## config.mk

```make
export PLATFORM = asap7
export DESIGN_NAME = dma_pattern_writer
export DESIGN_NICKNAME = d
export VERILOG_FILES = /design/src/rtl/dma_pattern_writer.sv
export SDC_FILE = /design/constraint.sdc
export NUM_CORES = 1
export LEC_CHECK = 0
export BUFFER_PORTS_ARGS = -buffer_cell BUFx2_ASAP7_75t_R
export CAP_MARGIN = 20
export CORE_UTILIZATION = 40
export CORNER = WC
export DETAILED_ROUTE_END_ITERATION = 8
export PLACE_DENSITY = 0.67
export REMOVE_ABC_BUFFERS = 1
export SYNTH_ARGS = -nofsm -noshare
export SYNTH_HDL_FRONTEND = slang
export SYNTH_SLANG_ARGS = --single-unit
```

## constraint.sdc

```tcl
# times in ps, capacitances in fF
create_clock -name CLK -period 730 [get_ports CLK]
set_input_delay 109.5 -clock CLK [delete_from_list [all_inputs] [get_ports CLK]]
set_output_delay 109.5 -clock CLK [all_outputs]
set_load 2 [all_outputs]
```

## src/rtl/dma_pattern_writer.sv

```systemverilog
// Packs a byte stream into little-endian 32-bit words and issues them
// as incrementing-address DMA writes, with length checking and flush.
module dma_pattern_writer #(
   parameter int WORD_Q_DEPTH = 4
) (
   input  logic        CLK,
   input  logic        RESET,
   input  logic [15:0] i_RCC_DMA_ADDR_HIGH,
   input  logic [15:0] i_RCC_DMA_ADDR_LOW,
   input  logic [5:0]  i_RCC_BUFFER_LENGTH,
   input  logic        Write_Request,
   input  logic [7:0]  i_byte,
   input  logic        i_byte_valid,
   input  logic        i_byte_last,
   output logic        o_byte_ready,
   output logic        DMA_WRITE,
   output logic [31:0] DMA_WRITE_addr,
   output logic [31:0] DMA_WRITE_data,
   output logic [3:0]  DMA_WRITE_strb,
   input  logic        i_DMA_WRITE_ready,
   output logic        o_busy,
   output logic        o_done,
   output logic        o_len_error
);
   localparam int AW = $clog2(WORD_Q_DEPTH);
   localparam logic [AW:0] Q_FULL = (AW+1)'(WORD_Q_DEPTH);
   localparam logic [AW:0] Q_ONE = (AW+1)'(1);
   localparam logic [AW-1:0] P_ONE = AW'(1);

   typedef enum logic [1:0] {IDLE, COLLECT, DRAIN, DONE} state_t;

   state_t      state;
   logic [31:0] addr;
   logic [5:0]  len;
   logic [5:0]  byte_cnt;
   logic [1:0]  pack_cnt;
   logic [31:0] pack_data;
   logic [3:0]  pack_strb;
   logic        len_err;

   logic [31:0]   q_data [WORD_Q_DEPTH];
   logic [3:0]    q_strb [WORD_Q_DEPTH];
   logic [AW-1:0] wr_ptr;
   logic [AW-1:0] rd_ptr;
   logic [AW:0]   q_cnt;

   logic        q_empty;
   logic        q_full;
   logic        pop;
   logic        accept;
   logic [6:0]  cnt_nxt;
   logic        at_len;
   logic        term;
   logic        push;
   logic [31:0] word_data;
   logic [3:0]  word_strb;

   assign q_empty = (q_cnt == '0);
   assign q_full  = (q_cnt == Q_FULL);

   assign DMA_WRITE = ((state == COLLECT) || (state == DRAIN))
                      && !q_empty;
   assign pop = DMA_WRITE && i_DMA_WRITE_ready;

   assign o_byte_ready = (state == COLLECT) && (!q_full || pop);
   assign accept = i_byte_valid && o_byte_ready;

   assign cnt_nxt = {1'b0, byte_cnt} + 7'd1;
   assign at_len  = (cnt_nxt == {1'b0, len});
   assign term    = accept && (i_byte_last || at_len);
   assign push    = accept && ((pack_cnt == 2'd3) || i_byte_last || at_len);

   assign word_data = pack_data | ({24'd0, i_byte} << {pack_cnt, 3'b000});
   assign word_strb = pack_strb | (4'b0001 << pack_cnt);

   assign DMA_WRITE_addr = addr;
   assign DMA_WRITE_data = DMA_WRITE ? q_data[rd_ptr] : 32'd0;
   assign DMA_WRITE_strb = DMA_WRITE ? q_strb[rd_ptr] : 4'd0;

   assign o_busy      = (state != IDLE);
   assign o_done      = (state == DONE);
   assign o_len_error = len_err;

   always_ff @(posedge CLK) begin
      if (push) begin
         q_data[wr_ptr] <= word_data;
         q_strb[wr_ptr] <= word_strb;
      end
   end

   always_ff @(posedge CLK) begin
      if (RESET) begin
         state     <= IDLE;
         addr      <= 32'd0;
         len       <= 6'd0;
         byte_cnt  <= 6'd0;
         pack_cnt  <= 2'd0;
         pack_data <= 32'd0;
         pack_strb <= 4'd0;
         len_err   <= 1'b0;
         wr_ptr    <= '0;
         rd_ptr    <= '0;
         q_cnt     <= '0;
      end else begin
         if (pop) begin
            rd_ptr <= rd_ptr + P_ONE;
            addr   <= addr + 32'd4;
         end
         if (push) begin
            wr_ptr <= wr_ptr + P_ONE;
         end
         if (push && !pop) begin
            q_cnt <= q_cnt + Q_ONE;
         end else if (pop && !push) begin
            q_cnt <= q_cnt - Q_ONE;
         end

         unique case (state)
            IDLE: begin
               if (Write_Request) begin
                  addr <= {i_RCC_DMA_ADDR_HIGH,
                           i_RCC_DMA_ADDR_LOW[15:2], 2'b00};
                  len       <= i_RCC_BUFFER_LENGTH;
                  len_err   <= 1'b0;
                  byte_cnt  <= 6'd0;
                  pack_cnt  <= 2'd0;
                  pack_data <= 32'd0;
                  pack_strb <= 4'd0;
                  state <= (i_RCC_BUFFER_LENGTH == 6'd0) ? DONE : COLLECT;
               end
            end
            COLLECT: begin
               if (accept) begin
                  byte_cnt <= cnt_nxt[5:0];
                  pack_cnt <= pack_cnt + 2'd1;
                  pack_data <= push ? 32'd0 : word_data;
                  pack_strb <= push ? 4'd0 : word_strb;
               end
               // A clean end needs the last flag exactly on the length byte.
               if (term) begin
                  len_err <= (i_byte_last != at_len);
                  state   <= DRAIN;
               end
            end
            DRAIN: begin
               if (q_empty || ((q_cnt == Q_ONE) && pop)) begin
                  state <= DONE;
               end
            end
            DONE: begin
               state <= IDLE;
            end
         endcase
      end
   end
endmodule

```

## After elaboration in Yosys (flattened, before gate mapping)

Memories as Yosys holds them, arrays and structs flattened. A register that Yosys moved wholly into a read port is not among the register bits.
Cells that the tools add are included.
Widths: inputs -> output; s select.

| operators by class | value |
|---|---|
| $add $sub $neg | 7 |
| multipliers | 0 |
| divide/modulo/power cells | 0 |
| $lt $le $gt $ge | 0 |
| equality and inequality tests | 12 |
| shift-type cells | 2 |
| muxes and demuxes | 35 |
| bitwise operators | 2 |
| reductions and logical operators | 29 |

Operators with widths:

| cell | count |
|---|---|
| $mux 32 | 7 |
| $pmux 32 s2 | 1 |
| $add 32x3->32 const B | 1 |
| $or 32x32->32 | 1 |
| $shl 8x5->32 | 1 |
| $mux 2 | 10 |
| $mux 4 | 4 |
| $mux 6 | 2 |
| $pmux 6 s2 | 1 |
| $logic_and 1x1->1 | 9 |
| $reduce_and 3->1 | 3 |
| $pmux 2 s4 | 1 |
| $pmux 4 s2 | 1 |
| $add 6x1->7 const B | 1 |
| $eq 7x6->1 | 1 |
| $add 2x1->2 const B | 3 |
| $eq 2x2->1 const B | 3 |
| $logic_not 6->1 | 1 |
| $logic_or 1x1->1 | 6 |
| $mux 3 | 2 |
| $ne 2x2->1 const B | 3 |
| $reduce_bool 2->1 | 3 |
| $logic_not 1->1 | 4 |
| $mux 1 | 4 |
| other kinds (14) | 14 |

| storage, ports and cells | value |
|---|---|
| register bits after elaboration | 92 |
| bits in latches | 0 |
| bits in writable memories | 144 |
| ROM bits | 0 |
| output and inout port bits | 73 |
| word-level logic and storage cells | 100 |
| memories kept | 2 |

Memories:

| name | depth | bits a word | rd ports | clocked after Yosys merged registers in | wr ports | line | source |
|---|---|---|---|---|---|---|---|
| q_data | 4 | 32 | 1 | 1 | 1 | 41 | `logic [31:0] q_data [WORD_Q_DEPTH];` |
| q_strb | 4 | 4 | 1 | 1 | 1 | 42 | `logic [3:0] q_strb [WORD_Q_DEPTH];` |

## Longest topological paths before layout

Gate-level depths: netlist (run 1).

| logic depth | value |
|---|---|
| word-level depth | 12 |
| depth in mapped cells | 11 |
| gate-level depth less buffers | 8 |

## Least setup slack after synthesis (run 1)

No wires, ideal clock.

| timing path | value |
|---|---|
| path kind | flip-flop to flip-flop |
| from | register state[0] |
| to | register addr[30], in the netlist DMA_WRITE_addr[30] |
| setup time | 29.5 ps |
| arrival | 570.7 ps |
| data required time | 700.5 ps |
| slack | 129.8 ps |
| stages on the path, launching flop included | 11 |
| buffers on the path | 2 |
| clock period less this slack | 600.2 ps |
| cell sequence | DFFHQNx1 > BUFx6f > XNOR2x1 > OR5x1 > BUFx3 > OR5x1 > OR5x1 > OR3x1 > XNOR2x1 > OA21x2 > NOR2x2 |

| between the ends | value |
|---|---|
| cells in the longest elaborated chain, start to end | 7 |
| elaborated cells between the ends (all ways) | 9 |

RTL lines:

| what | line | source |
|---|---|---|
| from (decl) | 32 | `state_t state;` |
| from (signal assigned) | 129 | `state <= (i_RCC_BUFFER_LENGTH == 6'd0) ? DONE : COLLECT;` |
| $eq 2x1->1 / $eq 2x2->1 (equally long branches) | 61 | `assign DMA_WRITE = ((state == COLLECT) \|\| (state == DRAIN))` |
| $logic_or 1x1->1 | 61 |  |
| $logic_and 1x1->1 | 62 | `&& !q_empty;` |
| $logic_and 1x1->1 | 63 | `assign pop = DMA_WRITE && i_DMA_WRITE_ready;` |
| $mux 32 | 105 | `if (pop) begin` |
| $mux 32 | 120 | `if (Write_Request) begin` |
| $mux 32 (*) | 118 | `unique case (state)` |
| to (signal assigned) | 107 | `addr <= addr + 32'd4;` |
| to (signal assigned) | 121 | `addr <= {i_RCC_DMA_ADDR_HIGH,` |
| to (decl) | 33 | `logic [31:0] addr;` |

Every way passes the cells marked *; elsewhere a longest branch is shown, timed or not.
A chain may end at the register's enable or synchronous reset.

==> results of run 1 <==
[cell usage after synthesis, drive strengths merged]
library cell	n
OR5	9
AND4	3
OA31	1
AO21	67
OA21	197
NAND3	2
OR4	18
AND2	51
OR2	14
DFFHQN	236
BUF	136
TIELO	1
OAI21	8
AND3	21
NAND2	233
OR3	20
OA211	116
NOR2	19
INV	161
AOI21	2
OA33	1
XOR2	3
OAI22	1
AO221	2
AO32	4
XNOR2	28
NOR3	3
[power by group through the flow]
stage | sequential [uW] | combinational, uW | clock [uW]
after floorplan | 451 | 219 | 0
after global placement | 454 | 249 | 0
after detailed placement | 454 | 251 | 0
after CTS | 444 | 252 | 238
after global routing | 447 | 266 | 249
final | 444 | 252 | 234
[placed cells by master, fill, tap and decap left out, types with 9 or more instances in the layout]
cell	count
AO21x1	66
OR3x1	20
OR5x1	9
AND3x1	21
DFFHQNx1	235
BUFx8	26
OA21x2	197
XNOR2x2	22
BUFx2	152
INVx1	160
AND2x2	51
NOR2x1	17
OR4x1	18
OR2x2	14
NAND2x1	233
OA211x2	116
[worst max-delay path, cell delays in order, from the launching register on]
cell      delay (ps)
DFFHQNx3         161
BUFx3            105
NAND2x1           24
OA211x2           58
OA21x2            40
BUFx2             34
[state kept, by name, indices dropped and copies added (netlist names), named ones only]
name	flops
len	6
pack_cnt	2
byte_cnt	6
state	2
DMA_WRITE_addr	30
q_cnt	3
o_len_error	1
q_data	128
rd_ptr	2
pack_data	32
wr_ptr	2
pack_strb	4
q_strb	16
[area by class of cell]
class | count | area share (%)
multi-input cells | 823 | 45.6
flip-flops and latches | 236 | 38.1
repair buffers | 150 | 6.27
inverters | 161 | 3.90
clock buffers | 48 | 3.67
well taps | 150 | 2.42
clock inverters | 1 | 0.0645
tie cells | 2 | 0.0484
[worst min-delay path by stage]
stage                     slack (ps)           endpoint                   start  cells after the start
after global placement            97      q_data[2][30]           q_data[2][30]                      2
after floorplan                   95       q_data[2][0]            q_data[2][0]                      2
after global routing             0.8             len[5]  i_RCC_BUFFER_LENGTH[5]                      2
after CTS                          4  DMA_WRITE_addr[7]   i_RCC_DMA_ADDR_LOW[7]                      3
after detailed placement          97      q_data[2][30]           q_data[2][30]                      2
final                             12             len[5]  i_RCC_BUFFER_LENGTH[5]                      2
[through the flow]
stage / worst slack [ps] / total power (uW) / hold slack (ps)
2_1_floorplan: -363 / 670 / 95.5
3_3_place_gp: 79.4 / 703 / 97.2
3_5_place_dp: 74.6 / 705 / 97.1
4_1_cts: 25.2 / 934 / 3.59
5_1_grt: 0.403 / 962 / 0.763
6_report: 28.0 / 930 / 12.1
[timing repair]
action,4_1_cts,5_1_grt
setup buffers,0,0
hold endpoints to repair,0,5
hold buffers,0,5
[cells by family after synthesis]
group                  count (synthesis)  synth area share (%)
AO/OA/AOI/OAI                        399                  24.9
AND/OR/NAND/NOR                      393                  21.0
buffers and inverters                297                  10.3
flip-flops                           236                  40.8
XOR/XNOR                              31                  3.00
other                                  1                0.0259
[layer usage]
metal  vias up  routed length (um)  part of all wire [%]
M1        4514                   -                     -
M2        6050                1410                    43
M3         499                1460                    45
M4          88                 313                   9.6
M5           0                  78                   2.4
M6           0                   0                     0
M7           -                   0                     0
==> metrics.cfg, run 1 <==
[final_layout]
final_net_count=1455
final_area_sq_um=181
finalNonFillerCells=1571
area_delta_synth_final_pct=7.29
n_fill_cell=2049
fin_util_pct=43.6
multiInputGateArea_sq_um=82.4
seqCellArea_sq_um=68.8
drive_above_1_share_pct=42.9
antenna_cells=0

[synth]
ys_seq_area_share_pct=40.8
synth_top_area_share_pct=40.8
yosysUniqueCellTypes=31
ys_warn_count=1
yosys.area.top_type=DFFHQNx1
synth.avg_cell_area_sq_um=0.124
synth_seq_cells=236
syn_area_sq_um=169
synthTopCellsByArea=DFFHQNx1 41%, NAND2x1 12%, OA21x2 12%
syn_inst=1357

[drt]
routedWlPerCell_um=2.08
dr.pass1.iters=4
drtIter0Drc=243
drc=0
wl_um=3260
num_vias=11200
via_per_inst=7.10
ant_nets=0

[placement]
hpwl_um=2030
gp_congestion=0.533
placed_cells=1517
place_area_sq_um=174
port_buffers=120

[critical_path]
start_kind=register
r2r_end=q_data[0][6]
crit_required_ps=621
end_kind=output port
crit_fanout=29
r2r_cells=8
crit_end=DMA_WRITE_data[2]
rr_startpoint=byte_cnt[0]
worstPathArrival_ps=592
path_class=reg -> out
rrSetupSlack_ps=56

[grt]
grt_pass1_wl_um=5120
grt-busiest-layer=M2
grt_util_all_layers_pct=7.62
grt_max_degree=55
use_m3_pct=14.4
grt_pass1_vias=10100
grt_use_m4_pct=2.74
use_m2_pct=18.9
grt_overflow=0

[timing]
finalHoldViolCount=0
finalCritPeriodShare_pct=96.2
worst_pin_slew_ps=223
drv_slew=0
fmax_ghz=1.42
fin_crit_ps=702
slew_headroom_pct=30.3
rsz0062_at_grt=false
finalSetupViolCount=0
fin_skew_ps=13.0
final.setup.tns_ps=0

[cts]
cts_sinks=236
numCtsBuffers=29
clk_root_buffer_cell=BUFx4
cts_tree=done
insertion_delay_ps=150
clk_pin_slew_ps=24
cts_buffer_depth=3
cts_resized=0
htree_levels=1

[power]
internal_power_uw=682
p_seq_share_pct=47.7
power.density_nw_per_um2=5140
combPwrFrac_pct=27.1
p_clk_share_pct=25.2
p_sw_uw=246
p_leak_uw=2.41
ir_worst_vdd_mv=2.16
netSwitchingFraction_pct=26.4

[floorplanning]
io_pins=125
initial_core_util_pct=40.7
coreArea_sq_um=414
die_h_um=22.5
die_x_um=22.5
rows=75
dieArea_sq_um=508

[run]
drv_cap=0

[status]
status=completed

[worst_hold_path]
worstHoldPathType=in -> reg

Power figures use the tool's default switching activity.
==> inputs of run 2 (changes only) <==
- CORE_UTILIZATION: 40 -> 30
- PLACE_DENSITY: 0.67 -> 0.56
==> run 2 against run 1 <==
Fmax rose by 6.6%. Critical path depth rose by 3. Clock power fell by 2%. Worst setup slack improved by 44 ps. Register-to-register slack improved by 16 ps. First-iteration DRC count fell by 2.1%. Global-route usage fell by 1.6 points. Wire length rose by 3.3%. Die area rose by 30%. Via count fell by 1.6%. Hold slack improved by 28 ps. Critical endpoint is now q_data[1][27]. Largest cell class unchanged.
==> metrics.cfg, run 2 (synthesized netlist as in run 1, its figures left out) <==
[final_layout]
antenna_cells=0
final_area_sq_um=180
largest_reg_flops=128
regMostFlops=q_data
drive_above_1_share_pct=41.7
fin_util_pct=32.4
final_net_count=1435
area_delta_synth_final_pct=6.91
final_cell_mix=235 x DFFHQNx1, 233 x NAND2x1, 197 x OA21x2, 160 x INVx1, 137 x BUFx2
finalNonFillerCells=1566
mostFrequentLayoutCell=DFFHQNx1

[power]
p_clk_share_pct=24.9
combPwrFrac_pct=27.3
netSwitchingFraction_pct=26.5
p_leak_uw=2.41
p_sw_uw=246
p_seq_share_pct=47.8
ir_worst_vdd_mv=1.66
internal_power_uw=678
power.density_nw_per_um2=5140

[placement]
port_buffers=120
gp_congestion=0.539
dp_slack_ps=76.4
hpwl_um=2140
placed_cells=1540
place_area_sq_um=174

[timing]
finalCritPeriodShare_pct=90.2
rsz0062_at_grt=false
fin_crit_ps=658
finalHoldViolCount=0
fmax_ghz=1.52
drv_slew=0
worst_pin_slew_ps=251
layout_setup_ws_ps=71.5
slew_headroom_pct=21.5
fin_skew_ps=10.5
finalSetupViolCount=0

[cts]
cts_tree=done
insertion_delay_ps=120
cts_buffer_depth=3
cts_sinks=236
clk_root_buffer_cell=BUFx8
htree_levels=1
cts_setup_buffers=0
numCtsBuffers=15
cts_resized=0
clk_pin_slew_ps=21
holdBufCountCts=0

[critical_path]
crit_fanout=26
cp_cell_sequence=OR4x1 -> XOR2x2 -> AO221x1 -> OA31x2 -> OR4x1 -> BUFx3 -> NAND2x1 -> OA21x2
critPathSlowestCell=DFFHQNx1
critical_path.top_delay_family=simple AND/OR/NAND/NOR gates
critical_path.most_common_cell=OR4x1
critPathMaxStageDelay_ps=119
cp.buffers_inverters=1
path_class=reg -> reg
worstPathArrival_ps=754
start_kind=register
end_kind=register
crit_required_ps=826

[drt]
drtIter0Drc=238
wl_um=3370
drc=0
routedWlPerCell_um=2.15
num_vias=11000
ant_nets=0
dr.pass1.iters=4
via_per_inst=7.01

[floorplanning]
io_pins=125
dieArea_sq_um=661
rows=87
die_x_um=25.7
initial_core_util_pct=30.3
coreArea_sq_um=556
die_h_um=25.7

[grt]
grt_pass1_wl_um=5210
grt_pass1_vias=9828
grt_max_degree=66
grt_overflow=0
grt_util_all_layers_pct=6.01

[run]
drv_cap=0

[status]
status=completed

[worst_hold_path]
worstHoldPathType=in -> reg

==> run 2: cell types whose count changed in the layout (fill, tap and decap cells not counted) <==
cell     delta
BUFx2      -15
BUFx8      -23
BUFx6f      -1
BUFx5       +2
BUFx10      +2
BUFx4       -3
INVx8       +1
BUFx4f      -1
INVx6       -1
BUFx16f    +12
BUFx3       -2
==> run 2: stage by stage <==
stage | hold slack, ps | TNS, ps | power, uW
floorplan | 95.5 | -38775 | 670
global placement | 97.5 | 0 | 706
detailed placement | 97.1 | 0 | 707
CTS | 35.6 | 0 | 934
global route | 34.6 | 0 | 958
finish | 39.9 | 0 | 926
==> run 2: final timing paths <==
path,to,start,cells after the start,slack (ps)
worst min-delay path,DMA_WRITE_addr[20],i_RCC_DMA_ADDR_HIGH[4],3,40
worst max-delay path,q_data[1][27],byte_cnt[0],8,72
worst min register to register,q_data[2][20],q_data[2][20],2,98
worst max register to register,q_data[1][27],byte_cnt[0],8,72
==> run 2: final cells by class <==
cell class / instances / area [sq um]
timing repair buffer: 144 / 10.9
sequential: 236 / 68.8
tie: 2 / 0.0875
multi-input combinational: 823 / 82.4
clock buffer: 25 / 5.72
tap: 174 / 5.07
clock inverter: 1 / 0.146
inverter: 161 / 7.06
fill: 2562 / 375
==> run 2: tightest hold or removal path: stages <==
cell and delay (ps):
BUFx2 23, AND3x1 21, AO21x1 26
==> run 2: power groups by stage <==
stage	clock [uW]	combinational, uW	sequential [uW]
6_report	230	253	443
5_1_grt	244	268	446
4_1_cts	235	255	443
3_5_place_dp	0	254	453
3_3_place_gp	0	253	453
2_1_floorplan	0	219	451
==> run 2: per-layer routing <==
metal | track usage (%) | vias to the layer above | wire (um)
M1 | - | 4468 | -
M2 | 15.2 | 6010 | 1530
M3 | 11.0 | 442 | 1470
M4 | 2.19 | 54 | 295
M5 | 0.947 | 0 | 74
M6 | 0 | 0 | 0
M7 | 0 | - | 0
==> inputs of run 3 (changes only) <==
- CORE_MARGIN: unset -> 2
- GPL_TIMING_DRIVEN: unset -> 0
- PLACE_DENSITY: 0.56 -> unset
- PLACE_DENSITY_LB_ADDON: unset -> 0.3
==> run 3 against run 2 <==
Hold slack worse by 1.8 ps. Clock skew barely moved. Wire length is 6.0% higher. Critical path type unchanged. Fmax decreased by 7.3%. Via count is 1.9% higher.
==> metrics.cfg, run 3 (synthesized netlist as in run 1, its figures left out) <==
[final_layout]
mostFrequentLayoutCell=NAND2x1
final_area_sq_um=190
largest_reg_flops=128
drive_above_1_share_pct=44.3
regMostFlops=q_data
area_delta_synth_final_pct=12.5
n_fill_cell=2579
final_net_count=1485
final_cell_mix=233 x NAND2x1, 232 x DFFHQNx1, 197 x OA21x2, 159 x INVx1, 134 x BUFx2
antenna_cells=0

[floorplanning]
initial_core_util_pct=30.3
io_pins=125
rows=87
die_x_um=27.7
die_h_um=27.7
coreArea_sq_um=556
dieArea_sq_um=768

[timing]
fin_skew_ps=10.5
finalHoldViolCount=0
rsz0062_at_grt=false
worst_pin_slew_ps=221
fin_crit_ps=711
finalCritPeriodShare_pct=97.3
slew_headroom_pct=30.9
finalSetupViolCount=0
drv_slew=0
fmax_ghz=1.41
final.setup.tns_ps=0

[power]
netSwitchingFraction_pct=26.7
p_leak_uw=2.70
internal_power_uw=693
combPwrFrac_pct=27.9
power.density_nw_per_um2=5000
p_seq_share_pct=46.9
ir_worst_vdd_mv=1.61
p_sw_uw=253
p_clk_share_pct=25.2

[drt]
wl_m3_um=1620
wl_m4_um=277
route.layer.m2.wl_um=1570
dr.pass1.iters=4
via_per_inst=6.92
drtIter0Drc=232
wl_um=3570
routedWlPerCell_um=2.21
num_vias=11200
drc=0
ant_nets=0

[critical_path]
cp.buffers_inverters=6
start_kind=register
critical_path.top_delay_family=buffers and inverters
path_class=reg -> reg
critPathSlowestCell=DFFHQNx1
crit_fanout=10
worstPathArrival_ps=807
crit_required_ps=826
critPathMaxStageDelay_ps=93
critical_path.most_common_cell=BUFx6f
cp_cell_sequence=BUFx2 -> OR4x2 -> XOR2x2 -> AO221x1 -> OA31x2 -> OR4x2 -> BUFx6f -> BUFx6f -> BUFx6f -> BUFx6f -> BUFx6f -> NAND2x1 -> OA21x2
crit_start=byte_cnt[1]
end_kind=register
rr_startpoint=byte_cnt[1]
rrSetupSlack_ps=19

[grt]
grt_max_degree=37
grt_overflow=0
grt_pass1_wl_um=5500
grt_util_all_layers_pct=5.48
grt_pass1_vias=10200

[cts]
cts_sinks=236
cts_tree=done
clk_pin_slew_ps=21
htree_levels=1
insertion_delay_ps=122
numCtsBuffers=16
cts_buffer_depth=3
clk_root_buffer_cell=BUFx8
holdBufCountCts=0

[run]
drv_cap=0

[worst_hold_path]
min_from=i_RCC_DMA_ADDR_LOW[7]
worstHoldPathType=in -> reg

[placement]
hpwl_um=2550
gp_congestion=0.525
port_buffers=120
place_area_sq_um=182

[status]
status=completed

[run 3: cell count changes in the layout (fill, tap and decap cells not counted), sizes merged]
| cell | change |
|---|---|
| INV | +1 |
| BUF | +49 |
| CKINVDC | +1 |
[run 3: stage by stage]
stage               instances  hold WS [ps]  power [uW]  utilization (%)  setup WS (ps)
detailed placement       1576          96.8         720             32.8          -36.5
finish                   1617          38.1         949             34.2           19.4
global route             1617          31.6         982             34.2           1.33
global placement         1516          97.4         713             31.0           -601
floorplan                1222          95.5         670                -           -363
CTS                      1610          32.9         956             34.0           2.47
[run 3: power groups by stage]
stage / Combinational (uW) / Clock, uW / Sequential, uW
6_report: 265 / 239 / 445
2_1_floorplan: 219 / 0 / 451
3_3_place_gp: 258 / 0 / 455
4_1_cts: 267 / 243 / 445
3_5_place_dp: 265 / 0 / 455
5_1_grt: 280 / 254 / 448
[run 3: per-layer routing]
metal	global-route usage, %	vias to the layer above	share of wire [%]
M5	0.977	0	2.8
M1	-	4570	-
M6	0	0	0
M3	10.4	403	45
M4	2.05	81	7.8
M2	13.3	6130	44
M7	0	-	0
[run 3: final cells by class]
| type | instances | area [sq um] | share of cell area [%] |
|---|---|---|---|
| clock inverter | 3 | 0.496 | 0.261 |
| sequential | 236 | 68.9 | 36.3 |
| tie | 2 | 0.0875 | 0.0461 |
| multi-input combinational | 823 | 82.5 | 43.5 |
| timing repair buffer | 193 | 19.8 | 10.4 |
| tap | 174 | 5.07 | 2.67 |
| clock buffer | 25 | 5.86 | 3.09 |
| inverter | 161 | 7.07 | 3.73 |
[run 3: tightest hold or removal path, stage by stage]
cell    delay (ps)
BUFx2           23
AND3x1          21
AO21x1          26
[run 3: what timing repair did]
item	CTS	global route
endpoints found under the setup margin	13	11
resized for setup	3	3
setup buffers	6	7
pin swaps	2	3
[run 3: final timing paths]
path                                           to  cells after the start
worst max-delay path                q_data[1][29]                     13
worst min register to register       q_data[3][3]                      2
worst max register to register      q_data[1][29]                     13
worst min-delay path            DMA_WRITE_addr[7]                      3
